<file path="src/rtl/intersection_scheduler_pkg.sv">
// Shared definitions for the 4th Ave / Harrison phase scheduler: light codes,
// one-hot state encodings, Grant bit positions and the round-robin helper.
package intersection_scheduler_pkg;

  localparam logic [1:0] LC_FLASH  = 2'b00;
  localparam logic [1:0] LC_GREEN  = 2'b01;
  localparam logic [1:0] LC_YELLOW = 2'b10;
  localparam logic [1:0] LC_RED    = 2'b11;

  localparam int GRANT_NS  = 0;
  localparam int GRANT_EW  = 1;
  localparam int GRANT_PED = 2;

  typedef enum logic [6:0] {
    ST_FLASH   = 7'b000_0001,
    ST_ALL_RED = 7'b000_0010,
    ST_NS_G    = 7'b000_0100,
    ST_NS_Y    = 7'b000_1000,
    ST_EW_G    = 7'b001_0000,
    ST_EW_Y    = 7'b010_0000,
    ST_WALK    = 7'b100_0000
  } state_t;

  function automatic logic [7:0] clamp_dur(input logic [7:0] d);
    return (d == 8'd0) ? 8'd1 : d;
  endfunction

  // One-hot winner, searching upward starting just after the one-hot 'last'.
  function automatic logic [2:0] rr_pick(input logic [2:0] req, input logic [2:0] last);
    logic [2:0] w;
    w = 3'b000;
    if (last == 3'b001) begin
      if (req[1])      w = 3'b010;
      else if (req[2]) w = 3'b100;
      else if (req[0]) w = 3'b001;
    end else if (last == 3'b010) begin
      if (req[2])      w = 3'b100;
      else if (req[0]) w = 3'b001;
      else if (req[1]) w = 3'b010;
    end else begin
      if (req[0])      w = 3'b001;
      else if (req[1]) w = 3'b010;
      else if (req[2]) w = 3'b100;
    end
    return w;
  endfunction

endpackage

</file>
<file path="src/rtl/intersection_scheduler_phase_timer.sv">
// 8-bit loadable down-counter paced by Tick; expire flags the last Tick of a phase.
module intersection_scheduler_phase_timer #(
  parameter logic [7:0] RESET_VALUE = 8'd1
) (
  input  logic       Clock,
  input  logic       Reset,
  input  logic       load,
  input  logic [7:0] value,
  input  logic       Tick,
  output logic       expire
);

  logic [7:0] count;

  always_ff @(posedge Clock) begin
    if (Reset)
      count <= RESET_VALUE;
    else if (load)
      count <= value;
    else if (Tick && (count != 8'd0))
      count <= count - 8'd1;
  end

  assign expire = Tick && (count == 8'd1);

endmodule

</file>
<file path="src/rtl/intersection_scheduler.sv">
// Round-robin phase sequencer for the 4th Ave / Harrison intersection.
// state   | meaning
// FLASH   | post-reset fail-safe, all lamps dark/flashing
// ALL_RED | clearance interval, arbitration point
// NS_G/Y  | NB 4th Ave green / yellow
// EW_G/Y  | EB+WB Harrison green / yellow
// WALK    | pedestrian phase, all vehicles red
module intersection_scheduler
  import intersection_scheduler_pkg::*;
#(
  parameter int NS_GREEN_T = 45,
  parameter int EW_GREEN_T = 15,
  parameter int YELLOW_T   = 5,
  parameter int RED_T      = 1,
  parameter int WALK_T     = 10,
  parameter int FLASH_T    = 3
) (
  input  logic       Clock,
  input  logic       Reset,
  input  logic       Tick,
  input  logic       S1,
  input  logic       S2,
  input  logic       S3,
  input  logic       P,
  output logic [1:0] L1,
  output logic [1:0] L2,
  output logic [1:0] L3,
  output logic       Walk,
  output logic [2:0] Grant
);

  localparam logic [7:0] NS_DUR    = clamp_dur(8'(NS_GREEN_T));
  localparam logic [7:0] EW_DUR    = clamp_dur(8'(EW_GREEN_T));
  localparam logic [7:0] YEL_DUR   = clamp_dur(8'(YELLOW_T));
  localparam logic [7:0] RED_DUR   = clamp_dur(8'(RED_T));
  localparam logic [7:0] WALK_DUR  = clamp_dur(8'(WALK_T));
  localparam logic [7:0] FLASH_DUR = clamp_dur(8'(FLASH_T));

  state_t     state, state_nxt;
  logic [2:0] pend, pend_clr, last, last_nxt, win;
  logic [7:0] load_val;
  logic       expire;

  always_ff @(posedge Clock) begin
    if (Reset) begin
      state <= ST_FLASH;
      pend  <= 3'b000;
      last  <= 3'b100;
    end else begin
      state <= state_nxt;
      last  <= last_nxt;
      pend  <= (pend | {P, S2 | S3, S1}) & ~pend_clr;
    end
  end

  always_comb begin
    state_nxt = state;
    last_nxt  = last;
    pend_clr  = 3'b000;
    win       = rr_pick(pend, last);
    if (expire) begin
      case (state)
        ST_FLASH:   state_nxt = ST_ALL_RED;
        ST_ALL_RED: begin
          if (win != 3'b000) begin
            last_nxt  = win;
            pend_clr  = win;
            state_nxt = win[0] ? ST_NS_G : (win[1] ? ST_EW_G : ST_WALK);
          end
        end
        ST_NS_G:    if (pend[1] || pend[2]) state_nxt = ST_NS_Y;
        ST_EW_G:    if (pend[0] || pend[2]) state_nxt = ST_EW_Y;
        ST_NS_Y, ST_EW_Y, ST_WALK: state_nxt = ST_ALL_RED;
        default:    state_nxt = ST_FLASH;
      endcase
    end
    // Every expiry reloads, so an unchanged state restarts its own interval.
    case (state_nxt)
      ST_FLASH:         load_val = FLASH_DUR;
      ST_NS_G:          load_val = NS_DUR;
      ST_EW_G:          load_val = EW_DUR;
      ST_NS_Y, ST_EW_Y: load_val = YEL_DUR;
      ST_WALK:          load_val = WALK_DUR;
      default:          load_val = RED_DUR;
    endcase
  end

  intersection_scheduler_phase_timer #(
    .RESET_VALUE(FLASH_DUR)
  ) u_phase_timer (
    .Clock (Clock),
    .Reset (Reset),
    .load  (expire),
    .value (load_val),
    .Tick  (Tick),
    .expire(expire)
  );

  always_comb begin
    L1    = LC_RED;
    L2    = LC_RED;
    L3    = LC_RED;
    Walk  = 1'b0;
    Grant = 3'b000;
    case (state)
      ST_FLASH: begin
        L1 = LC_FLASH;
        L2 = LC_FLASH;
        L3 = LC_FLASH;
      end
      ST_NS_G: begin
        L1              = LC_GREEN;
        Grant[GRANT_NS] = 1'b1;
      end
      ST_NS_Y: L1 = LC_YELLOW;
      ST_EW_G: begin
        L2              = LC_GREEN;
        L3              = LC_GREEN;
        Grant[GRANT_EW] = 1'b1;
      end
      ST_EW_Y: begin
        L2 = LC_YELLOW;
        L3 = LC_YELLOW;
      end
      ST_WALK: begin
        Walk             = 1'b1;
        Grant[GRANT_PED] = 1'b1;
      end
      default: ;
    endcase
  end

endmodule
</file>
<file path="config.mk">
export PLATFORM = ihp-sg13g2
export DESIGN_NAME = intersection_scheduler
export DESIGN_NICKNAME = d
export VERILOG_FILES = /design/src/rtl/intersection_scheduler_pkg.sv /design/src/rtl/intersection_scheduler_phase_timer.sv /design/src/rtl/intersection_scheduler.sv
export SDC_FILE = /design/constraint.sdc
export NUM_CORES = 1
export LEC_CHECK = 0
export ABC_AREA = 0
export BUFFER_PORTS_ARGS = -buffer_cell sg13g2_buf_2
export CORE_ASPECT_RATIO = 1.2
export CORE_MARGIN = 24
export CORE_UTILIZATION = 30
export DETAILED_ROUTE_END_ITERATION = 7
export PLACE_DENSITY = 0.46
export SLEW_MARGIN = 25
export SYNTH_ARGS = -nofsm -noshare
export SYNTH_HDL_FRONTEND = slang
export SYNTH_HIERARCHICAL = 1
export SYNTH_SLANG_ARGS = --single-unit
</file>
<file path="constraint.sdc">
create_clock -name Clock -period 3.5 [get_ports Clock]
set_input_delay 0.35 -clock Clock [delete_from_list [all_inputs] [get_ports Clock]]
set_output_delay 0.35 -clock Clock [all_outputs]
set_load 0.005 [all_outputs]
</file>
# After elaboration in Yosys (flattened, before gate mapping)
# Cells that the tools add are included.
[word_totals]
regBits = 21
inputBits = 7
out_inout_bits = 10
wordCells = 64
[classes]
addsub = 1
n_eq_ne = 16
mux = 29
bitwise = 4
reduce_logical = 10
[ops]
columns = ["cell", "count"]
rows = [
  ["$mux W7", 6],
  ["$mux W3", 11],
  ["$pmux W6 S5", 1],
  ["$pmux W7 S4", 1],
  ["$mux W8", 2],
  ["$eq A7 B1 Y1 const B", 2],
  ["$eq A7 B3 Y1 const B", 2],
  ["$eq A7 B4 Y1 const B", 2],
  ["$eq A7 B5 Y1 const B", 2],
  ["$eq A7 B6 Y1 const B", 2],
  ["$eq A7 B7 Y1 const B", 2],
  ["$pmux W2 S3", 2],
  ["$eq A8 B1 Y1 const B", 1],
  ["$reduce_bool A8 Y1", 1],
  ["$sub A8 B1 Y8 const B", 1],
  ["$eq A7 B2 Y1 const B", 1],
  ["$mux W1", 4],
  ["$mux W2", 2],
  ["$reduce_or A4 Y1", 1],
  ["$and A3 B3 Y3", 1],
  ["$eq A3 B1 Y1 const B", 1],
  ["$eq A3 B2 Y1 const B", 1],
  ["$not A3 Y3", 1],
  ["$or A3 B3 Y3", 1],
  ["7 further kinds", 9],
]

# Depth between registers and ports, before layout
# Gate-level depths: netlist (run 1).
[logic_depth]
word_depth = 14
mapped_depth = 12
depth_no_buf = 11

# Modules after synthesis
# The synthesis (run 1) kept the hierarchy.
[by_module_without_submodules]
columns = ["mod", "n_inst", "cells_per_inst", "area_each_um2", "seq_area_each_um2"]
rows = [
  ["intersection_scheduler", 1, 151, 2035.6, 636.9],
  ["intersection_scheduler_phase_timer", 1, 62, 968.9, 391.9],
]

# Worst setup path before layout (run 1)
# OpenSTA, ideal clock, no wires.
[synth_timing]
path_kind = "reg2reg"
from = "register u_phase_timer.count[1]"
to = "register u_phase_timer.count[3]"
arrival_ps = 1546
path_slack_ps = 1816
path_stages_with_launch = 12
period_less_slack_ps = 1684
path_cell_list = "dfrbpq_1 > nor3_1 > and4_1 > and2_1 > and3_1 > nand4_1 > a221oi_1 > o21ai_1 > a21oi_1 > o21ai_1 > nand2b_1 > nor4_1"
[synth_via]
elab_chain_cells = 7
elab_cells_between_ends = 17
classes_between = "add/sub (1); eq/ne (7); mux (4); reduce/logical (5)"
[synth_lines]
columns = ["item", "line", "source"]
rows = [
  ["from (decl)", "intersection_scheduler_phase_timer.sv:13", "logic [7:0] count;"],
  ["from (signal assigned)", "intersection_scheduler_phase_timer.sv:19", "count <= value;"],
  ["from (signal assigned)", "intersection_scheduler_phase_timer.sv:21", "count <= count - 8'd1;"],
  ["$eq A8 B1 Y1 *", "intersection_scheduler_phase_timer.sv:24", "assign expire = Tick && (count == 8'd1);"],
  ["$logic_and A1 B1 Y1 *", "intersection_scheduler_phase_timer.sv:24", ""],
  ["via expire", "intersection_scheduler.sv:42", "logic expire;"],
  ["$mux W7 *", "intersection_scheduler.sv:61", "if (expire) begin"],
  ["$eq A7 B4 Y1 or $eq A7 B6 Y1 (tied branches)", "intersection_scheduler.sv:78", "case (state_nxt)"],
  ["$reduce_or A2 Y1", "intersection_scheduler.sv:78", ""],
  ["$pmux W6 S5 *", "intersection_scheduler.sv:78", ""],
  ["via load_val[3]", "intersection_scheduler.sv:41", "logic [7:0] load_val;"],
  ["$mux W8 *", "intersection_scheduler_phase_timer.sv:18", "else if (load)"],
]
# The timed path passes the listed nets; every way through them passes the cells marked *. The select of a mux whose other input is x is not followed.
# A chain may end at the register's enable or synchronous reset.

# Worst setup path in the final report (run 1)
[layout_timing]
from = "register u_phase_timer.count[2]"
to = "register u_phase_timer.count[3]"
# Same word-level chain as after synthesis.

==> flow_summary_export.csv, run 1 <==
group,metric,value,unit
sta,finalHoldViolCount,0,
routing,routed_wire_length,6097,um
sta,finalCriticalPeriod,2.072,ns
grt,grt_pass1_vias,1589,
min_path,hold_path_startpoint,"S1",
finish,sequential_cell_area,1029,um2
power_and_ir_drop,p_leak,398.3,nW
logic_synthesis,ys_dominant_reg_cell,"dfrbpq_1",
sta,report.final.slew_viol_count,0,
finish,post_layout_nonfiller_instances,258,
finish,nFillCells,676,
routing,drt-pass1-iter-count,4,
clocking,cts-root-to-sink-buffers,2,
setup_path,worst_ep_arrival_time,2.12,ns
grt,antenna_violations_before_repair,0,
finish,antenna_cells,0,
placed_design,detailedPlace.worstSlack,1.450,ns
floorplan,die-width,139.4,um
clocking,ctsRootBufferMaster,"buf_4",
job,maxCapViolations,0,
sta,setup_violations,0,
sta,setup_repair_after_global_routing_missed_its_margin,"false",
power_and_ir_drop,power.density,158.6,nW/um2
sta,finalSetupTns,0,ns
clocking,cts_buffers,5,
finish,drive_above_1_share,0.1240,
routing,avgRoutedWirePerCell,23.63,um
floorplan,dieArea,21970,um2
setup_path,timing.setup.critical_path_class,"reg -> reg",
setup_path,critical_path.max_stage_delay,0.29,ns
setup_path,setup.worst_path.end_class,"flop",
logic_synthesis,synth_seq_cells,21,
logic_synthesis,post_synth_inst_count,213,
clocking,cts_htree_levels,2,
setup_path,worstSetupStartpoint,"u_phase_timer/count[2]",
logic_synthesis,synth_largest_area_cell,"dfrbpq_1",
finish,multiInputGateArea,1727,um2
setup_path,path_max_fanout,6,
sta,layout_worst_path_cycle_share,0.5919,
clocking,cts_num_sinks,21,
logic_synthesis,synthMostInstantiatedCell,"nor2_1",
placed_design,gp_congestion,0.5080,
status,status,"finished clean",
logic_synthesis,unique_cell_type_count_in_the_yosys_netlist,37,
clocking,post_cts_resized,0,
grt,grt_pass1_wl,9756,um
logic_synthesis,synth_seq_area_share,0.3424,
setup_path,worstReg2RegStart,"u_phase_timer/count[2]",
routing,route.antenna.remaining_nets,0,
placed_design,buffer_ports.inserted,16,
finish,fin_nets,264,
sta,drv_fanout,0,
clocking,clkLatencyLatePin,0.20,ns
routing,metal3WireLength,2566,um
sta,maxSlewHeadroom,0.8789,
min_path,worstHoldPathType,"in -> reg",
logic_synthesis,syn_avg_cell_area,14.11,um2
floorplan,floorplan.io_pins,17,
power_and_ir_drop,ir_drop,1.444,mV
routing,remaining_drc_errors,0,
logic_synthesis,yosys.area.top_type_share,0.3424,
routing,drtIter0Drc,125,
setup_path,worstRegToRegCells,11,
logic_synthesis,synthTopCellsByCount,"nor2_1, dfrbpq_1, a21oi_1",
setup_path,cp_cell_sequence,"nor4_2 -> and4_1 -> and2_1 -> and3_1 -> nand4_1 -> a221oi_1 -> o21ai_1 -> a21oi_1 -> o21ai_1 -> nand2b_1 -> nor4_1",
routing,vias,1580,
clocking,postCtsSetupRepairBufs,0,
routing,vias_per_cell,6.124,
grt,largest_net_degree_at_the_start_of_global_routing,9,
logic_synthesis,synth.area.top_cells,"dfrbpq_1, nor2_1, a21oi_1, nor3_1, o21ai_1",
setup_path,cp_slowest_cell,"nand4_1",
sta,final_setup_skew,0.007749,ns
setup_path,critPathMostFrequentCell,"o21ai_1",
placed_design,hpwl,4862,um
clocking,holdBufCountCts,0,
logic_synthesis,synth-warning-count,4,
sta,final.setup.worst_slack,1.428,ns
routing,wirelength_metal2,3413,um
setup_path,crit_required,3.55,ns
floorplan,num_tap_cells,0,
finish,synthToLayoutAreaGrowth,10.63,%
sta,max_slew.worst_pin.slew,0.3037,ns
floorplan,start_util,0.3113,
routing,metal4WireLength,117,um
sta,maxClockFrequency,0.4827,GHz
grt,grtUsageTotal,0.03948,
floorplan,die_h,157.6,um
clocking,tritoncts,"done",
setup_path,start_kind,"flop",
floorplan,row_count,28,
logic_synthesis,post_synth_instance_area,3005,um2
grt,globalRouteOverflowTotal,0,
clocking,cts.clk_slew.worst_paths,0.05,ns
placed_design,placed_cells_incl_taps,250,
floorplan,floorplan.core_area,9653,um2
min_path,worst_hold_path.num_cells,3,
==> flip-flops by register name (all words and copies together), names as in the netlist <==
signal,flops
u_phase_timer/count,8
state,7
last,3
pend,3
==> final cells by class <==
| type | instances | area share |
|---|---|---|
| multi-input cells | 164 | 0.5197 |
| flip-flops and latches | 21 | 0.3095 |
| repair buffers | 28 | 0.06987 |
| tie cells | 24 | 0.05240 |
| clock buffers | 5 | 0.02183 |
| inverters | 13 | 0.02183 |
| clock inverters | 3 | 0.004913 |
==> power breakdown <==
group / internal [mW] / switching (mW)
logic: 0.0339 / 0.0406
clock network: 0.0553 / 0.0591
registers: 0.330 / 0.00788
total: 0.419 / 0.108
==> worst max-delay path, delay by kind of cell (launching register included) <==
family / cells / cell delay (ns)
compound gates: 4 / 0.49
flops: 1 / 0.23
simple gates: 7 / 1.21
==> logic make-up after synthesis <==
family,after synthesis,synth area share
muxes,4,0.02476
DFF,21,0.3424
AOI/OAI and AO/OA,43,0.1509
xor gates and xnor gates,6,0.02899
and+or+nand+nor,111,0.3702
buffers and inverters,25,0.07549
other,3,0.007247
==> final timing paths <==
| check | end | slack [ns] |
|---|---|---|
| max | u_phase_timer/count[3] | 1.43 |
| min | pend[0] | 0.33 |
| max reg2reg | u_phase_timer/count[3] | 1.43 |
| min reg2reg | last[2] | 0.36 |
==> per-stage QoR <==
| step | cell area (um2) | power (mW) | hold WS, ns | util |
|---|---|---|---|---|
| 3_5_place_dp | 3235 | 0.4162 | 0.3549 | 0.3352 |
| 3_3_place_gp | 3235 | 0.4180 | 0.3529 | 0.3352 |
| 6_report | 3324 | 0.5271 | 0.3314 | 0.3444 |
| 5_1_grt | 3324 | 0.5532 | 0.3136 | 0.3444 |
| 4_1_cts | 3324 | 0.5322 | 0.3219 | 0.3444 |
| 2_1_floorplan | 3157 | 0.3945 | 0.3159 | - |
==> layout by cell type, fill, tap and decap left out, drive strengths merged, types with 3 or more instances in the layout <==
cell type,netlist,layout
a21o,6,6
a21oi,16,16
a221oi,4,4
a22oi,5,5
and2,5,5
and3,3,3
and4,3,3
buf,12,33
dfrbpq,21,21
inv,13,16
mux2,4,4
nand2,7,7
nand2b,6,6
nand3,7,7
nand3b,8,8
nand4,4,4
nor2,25,25
nor2b,11,11
nor3,13,13
nor4,8,8
o21ai,12,12
or2,5,5
or4,5,5
tiehi,2,21
tielo,1,3
xor2,6,6
==> per-layer routing <==
metal,part of all wire,vias up,GRT usage
Metal4,0.019,0,0
Metal2,0.56,717,0.1041
Metal1,-,834,-
Metal5,0,-,0
Metal3,0.42,29,0.05966
Power figures use the tool's default switching activity.
==> run 2, diff against run 1 <==
- clock period: 3.5 -> 2 ns (I/O delays scaled with it)
==> flow_summary_export.csv, run 2 (synthesis results as in run 1) <==
group,metric,value,unit
sta,finalCriticalPeriod,1.812,ns
floorplan,num_tap_cells,0,
power_and_ir_drop,ir_drop,1.542,mV
clocking,ctsRootBufferMaster,"buf_4",
setup_path,path_delay_family,"simple AND/OR/NAND/NOR gates",
routing,drt-pass1-iter-count,4,
job,maxCapViolations,0,
routing,remaining_drc_errors,0,
sta,final.hold.worst_slack,0.1801,ns
finish,registers_with_the_most_flip_flops,"u_phase_timer/count: 8 flops, state: 7 flops",
setup_path,timing.setup.critical_path_class,"reg -> reg",
sta,layout_worst_path_cycle_share,0.9059,
routing,drtIter0Drc,83,
setup_path,setup.worst_path.end_class,"flop",
status,status,"finished clean",
clocking,cts_num_sinks,21,
grt,grt_pass1_vias,1620,
power_and_ir_drop,p_total,929.0,uW
setup_path,cp_cell_sequence,"nor4_2 -> and4_1 -> and2_1 -> and3_1 -> nand4_1 -> a221oi_1 -> o21ai_1 -> a21oi_1 -> o21ai_1 -> nand2b_1 -> nor4_1",
finish,layout.cells.most_common,"nor2_1",
power_and_ir_drop,p_leak,395.2,nW
routing,vias,1609,
finish,registers.top_by_ff_count,"u_phase_timer/count",
floorplan,die-width,139.4,um
placed_design,placed_cells_incl_taps,256,
routing,vias_per_cell,6.026,
setup_path,critPathMostFrequentCell,"o21ai_1",
grt,antenna_violations_before_repair,0,
setup_path,critical_path.max_stage_delay,0.21,ns
placed_design,detailedPlace.worstSlack,0.09507,ns
setup_path,crit_required,2.05,ns
sta,report.final.slew_viol_count,0,
sta,finalSetupTns,0,ns
setup_path,worst_ep_arrival_time,1.86,ns
routing,avgRoutedWirePerCell,23.75,um
setup_path,path_max_fanout,3,
placed_design,buffer_ports.inserted,16,
sta,finalHoldViolCount,0,
placed_design,hpwl,4953,um
finish,post_layout_nonfiller_instances,267,
finish,drive_above_1_share,0.1348,
min_path,worstHoldPathType,"in -> reg",
routing,metal3WireLength,2724,um
power_and_ir_drop,power.density,272.9,nW/um2
sta,max_slew.worst_pin.slew,0.2586,ns
sta,drv_fanout,0,
setup_path,cp_slowest_cell,"a221oi_1",
routing,routed_wire_length,6341,um
sta,setup_repair_after_global_routing_missed_its_margin,"false",
finish,synthToLayoutAreaGrowth,13.28,%
setup_path,start_kind,"flop",
grt,grtUsageTotal,0.04147,
routing,wirelength_metal2,3423,um
clocking,cts_htree_levels,2,
clocking,clkLatencyLatePin,0.19,ns
floorplan,floorplan.core_area,9653,um2
routing,metal4WireLength,193,um
placed_design,gp_congestion,0.5083,
clocking,cts-root-to-sink-buffers,2,
floorplan,die_h,157.6,um
floorplan,floorplan.io_pins,17,
setup_path,timing.critical_path.buf_inv,0,
grt,grt_pass1_wl,10190,um
sta,maxSlewHeadroom,0.8969,
finish,antenna_cells,0,
finish,largest_register_ff_count,8,
floorplan,row_count,28,
finish,leading_cell_types_in_the_layout_fill_and_taps_excluded,"nor2_1, tiehi, buf_1, dfrbpq_1, buf_2",
clocking,tritoncts,"done",
sta,final_setup_skew,0.003386,ns
grt,largest_net_degree_at_the_start_of_global_routing,9,
floorplan,dieArea,21970,um2
sta,maxClockFrequency,0.5519,GHz
grt,globalRouteOverflowTotal,0,
clocking,cts_buffers,5,
sta,final.setup.worst_slack,0.1882,ns
clocking,cts.clk_slew.worst_paths,0.04,ns
sta,setup_violations,0,
routing,route.antenna.remaining_nets,0,
floorplan,start_util,0.3113,
finish,fin_nets,273,
## run 2: cell types whose count changed in the layout (fill, tap and decap cells not counted), sizes merged
cell | previous run | this run
buf | 33 | 42
## run 2: layout make-up
type	count	area (um2)
Fill cell	670	6249
Multi-Input combinational cell	164	1738
Sequential cell	21	1032
Timing Repair Buffer	37	297.6
Tie cell	24	174.2
Clock buffer	5	72.58
Inverter	13	72.58
Clock inverter	3	16.33
## run 2: through the flow
step           cell area [um2]  utilization
2_1_floorplan             3157            -
3_3_place_gp              3279       0.3397
3_5_place_dp              3279       0.3397
4_1_cts                   3368       0.3489
5_1_grt                   3404       0.3526
6_report                  3404       0.3526
## run 2: metal layers
layer | track usage | vias to the layer above | share of wire
Metal1 | - | 849 | -
Metal2 | 0.1097 | 719 | 0.54
Metal3 | 0.06238 | 41 | 0.43
Metal4 | 0 | 0 | 0.030
Metal5 | 0 | - | 0
## run 2: path summary, 6_finish.rpt
kind	cells after the start	start	slack, ns	end
min	3	S1	0.18	pend[0]
max reg2reg	11	u_phase_timer/count[2]	0.19	u_phase_timer/count[3]
min reg2reg	2	last[2]	0.35	last[2]
max	11	u_phase_timer/count[2]	0.19	u_phase_timer/count[3]
## run 2: timing repair
item                                    CTS  global route
resized for setup                         0             4
hold buffers                              0             0
endpoints found under the setup margin    0             4
setup buffers                             0             3
## run 2: worst register-to-register path, stage delays in order (launching register included)
cell and delay (ns):
dfrbpq_1 0.20, nor4_2 0.18, and4_1 0.18, and2_1 0.13, and3_1 0.15, nand4_1 0.15
a221oi_1 0.21, o21ai_1 0.10, a21oi_1 0.09, o21ai_1 0.06, nand2b_1 0.09, nor4_1 0.11
## run 2: power by group
part	total, mW	internal [mW]	switching [mW]
registers	0.591	0.578	0.0129
logic	0.137	0.0632	0.0741
clock network	0.201	0.0968	0.104
==> run 3, diff against run 2 <==
- GPL_TIMING_DRIVEN: not set -> 0
- PLACE_DENSITY: 0.46 -> 0.47
- clock period: 2 -> 1.5 ns (I/O delays scaled with it)
==> flow_summary_export.csv, run 3 (synthesis results as in run 1) <==
group,metric,value,unit
sta,report.final.slew_viol_count,0,
routing,vias_per_cell,5.941,
clocking,tritoncts,"done",
grt,grt_util_metal3,0.06030,
routing,metal3WireLength,2652,um
sta,maxClockFrequency,0.5364,GHz
placed_design,hpwl,4928,um
setup_path,worstReg2RegStart,"u_phase_timer/count[3]",
sta,layout_worst_path_cycle_share,1.243,
grt,gr-usage-metal4,0.003889,
finish,registers.top_by_ff_count,"u_phase_timer/count",
setup_path,crit_end,"u_phase_timer/count[3]",
floorplan,dieArea,21970,um2
floorplan,floorplan.core_area,9653,um2
routing,drtIter0Drc,114,
sta,final_setup_skew,0.002520,ns
power_and_ir_drop,p_leak,376.4,nW
finish,synthToLayoutAreaGrowth,24.52,%
finish,fin_nets,292,
floorplan,row_count,28,
clocking,clkLatencyLatePin,0.19,ns
routing,remaining_drc_errors,0,
sta,finalHoldViolCount,0,
clocking,ctsRootBufferMaster,"buf_4",
setup_path,setup.worst_path.end_class,"flop",
sta,setup_repair_after_global_routing_missed_its_margin,"true",
clocking,cts.clk_slew.worst_paths,0.04,ns
floorplan,start_util,0.3113,
clocking,cts_htree_levels,2,
routing,metal4WireLength,287,um
grt,largest_net_degree_at_the_start_of_global_routing,9,
sta,finalCriticalPeriod,1.864,ns
routing,wirelength_metal2,3587,um
routing,avgRoutedWirePerCell,22.82,um
grt,grt_util_metal2,0.1106,
placed_design,buffer_ports.inserted,16,
sta,finalSetupTns,-1.217,ns
finish,antenna_cells,0,
floorplan,die-width,139.4,um
finish,leading_cell_types_in_the_layout_fill_and_taps_excluded,"buf_1, buf_2, nor2_1, tiehi, dfrbpq_1",
setup_path,worstSetupStartpoint,"u_phase_timer/count[3]",
setup_path,timing.setup.critical_path_class,"reg -> reg",
finish,registers_with_the_most_flip_flops,"u_phase_timer/count: 8 flops, state: 7 flops",
sta,setup_violations,5,
setup_path,crit_required,1.55,ns
setup_path,crit-reg2reg-capture,"u_phase_timer/count[3]",
grt,grt_pass1_vias,1655,
clocking,cts-root-to-sink-buffers,2,
floorplan,floorplan.io_pins,17,
grt,grt_pass1_wl,10300,um
sta,maxSlewHeadroom,0.9105,
routing,vias,1699,
setup_path,path_max_fanout,8,
sta,max_slew.worst_pin.slew,0.2244,ns
finish,layout.cells.most_common,"buf_1",
power_and_ir_drop,ir_drop,3.570,mV
grt,globalRouteOverflowTotal,0,
setup_path,worstRegToRegCells,14,
min_path,worstHoldPathType,"in -> reg",
job,maxCapViolations,0,
finish,post_layout_nonfiller_instances,286,
status,status,"finished with violations",
finish,drive_above_1_share,0.2308,
setup_path,start_kind,"flop",
status,violations,"negative setup slack",
grt,antenna_violations_before_repair,0,
setup_path,r2r_slack,-0.36,ns
floorplan,die_h,157.6,um
grt,grt_busiest_layer,"Metal2",
sta,drv_fanout,0,
routing,drt-pass1-iter-count,4,
clocking,cts_buffers,5,
grt,grtUsageTotal,0.04188,
setup_path,worst_ep_arrival_time,1.92,ns
finish,largest_register_ff_count,8,
floorplan,num_tap_cells,0,
sta,final.setup.worst_slack,-0.3642,ns
routing,route.antenna.remaining_nets,0,
placed_design,gp_congestion,0.4974,
power_and_ir_drop,power.density,337.3,nW/um2
routing,routed_wire_length,6527,um
placed_design,placed_cells_incl_taps,260,
clocking,cts_num_sinks,21,
==> run 3: cell count changes in the layout (fill, tap and decap cells not counted), sizes merged <==
cell / change
buf: +19
==> run 3: worst min path at each step <==
stage           from                endpoint  slack, ns  depth (start not counted)
6_report          S1                 pend[0]       0.14                          3
5_1_grt           S1                 pend[0]       0.11                          3
4_1_cts           S1                 pend[0]       0.12                          3
3_5_place_dp      S1                 pend[0]       0.33                          3
3_3_place_gp      S1                 pend[0]       0.33                          3
2_1_floorplan  Reset  u_phase_timer/count[2]       0.21                          1
==> run 3: repair_timing <==
| item | in CTS | in global routing |
|---|---|---|
| resized for setup | 20 | 15 |
| pin swaps | 13 | 11 |
| setup endpoints to repair | 14 | 17 |
| gates cloned | 0 | 0 |
| hold buffers | 0 | 0 |
| setup buffers | 7 | 13 |
==> run 3: critical path, stage by stage (launching register included) <==
cell and delay, ns:
dfrbpq_2 0.21, nor4_2 0.17, and4_2 0.23, and2_1 0.11, buf_1 0.08, and4_1 0.15, a22oi_1 0.07, buf_2 0.10
buf_8 0.08, nor3_2 0.07, o21ai_1 0.09, a21oi_1 0.09, o21ai_1 0.07, nand2b_1 0.11, nor4_2 0.10
==> run 3: routing by layer <==
metal   vias up  part of all wire
Metal5        -                 0
Metal4        0             0.044
Metal2      762              0.55
Metal3       46              0.41
Metal1      891                 -
==> run 3: where the power goes <==
| part | internal (mW) | switching [mW] |
|---|---|---|
| logic | 0.0989 | 0.109 |
| registers | 0.772 | 0.0165 |
| clock network | 0.129 | 0.136 |
| total | 1.00 | 0.262 |
==> run 3: through the flow <==
step           power [mW]  hold slack [ns]  setup slack [ns]  utilization  cell area (um2)
2_1_floorplan      0.9215           0.2058           -0.1437            -             3166
3_3_place_gp       0.9792           0.3307           -0.4863       0.3430             3311
3_5_place_dp       0.9855           0.3309           -0.5538       0.3506             3384
4_1_cts             1.276           0.1201           -0.3647       0.3741             3611
5_1_grt             1.330           0.1145           -0.4794       0.3876             3741
6_report            1.262           0.1369           -0.3642       0.3876             3741
==> run 3: final cells by class <==
class	count	area, um2
Buffer	11	148.8
Fill cell	677	5911
Clock inverter	3	16.33
Clock buffer	5	72.58
Timing Repair Buffer	45	419.1
Multi-Input combinational cell	164	1800
Inverter	13	72.58
Tie cell	24	174.2
Sequential cell	21	1038
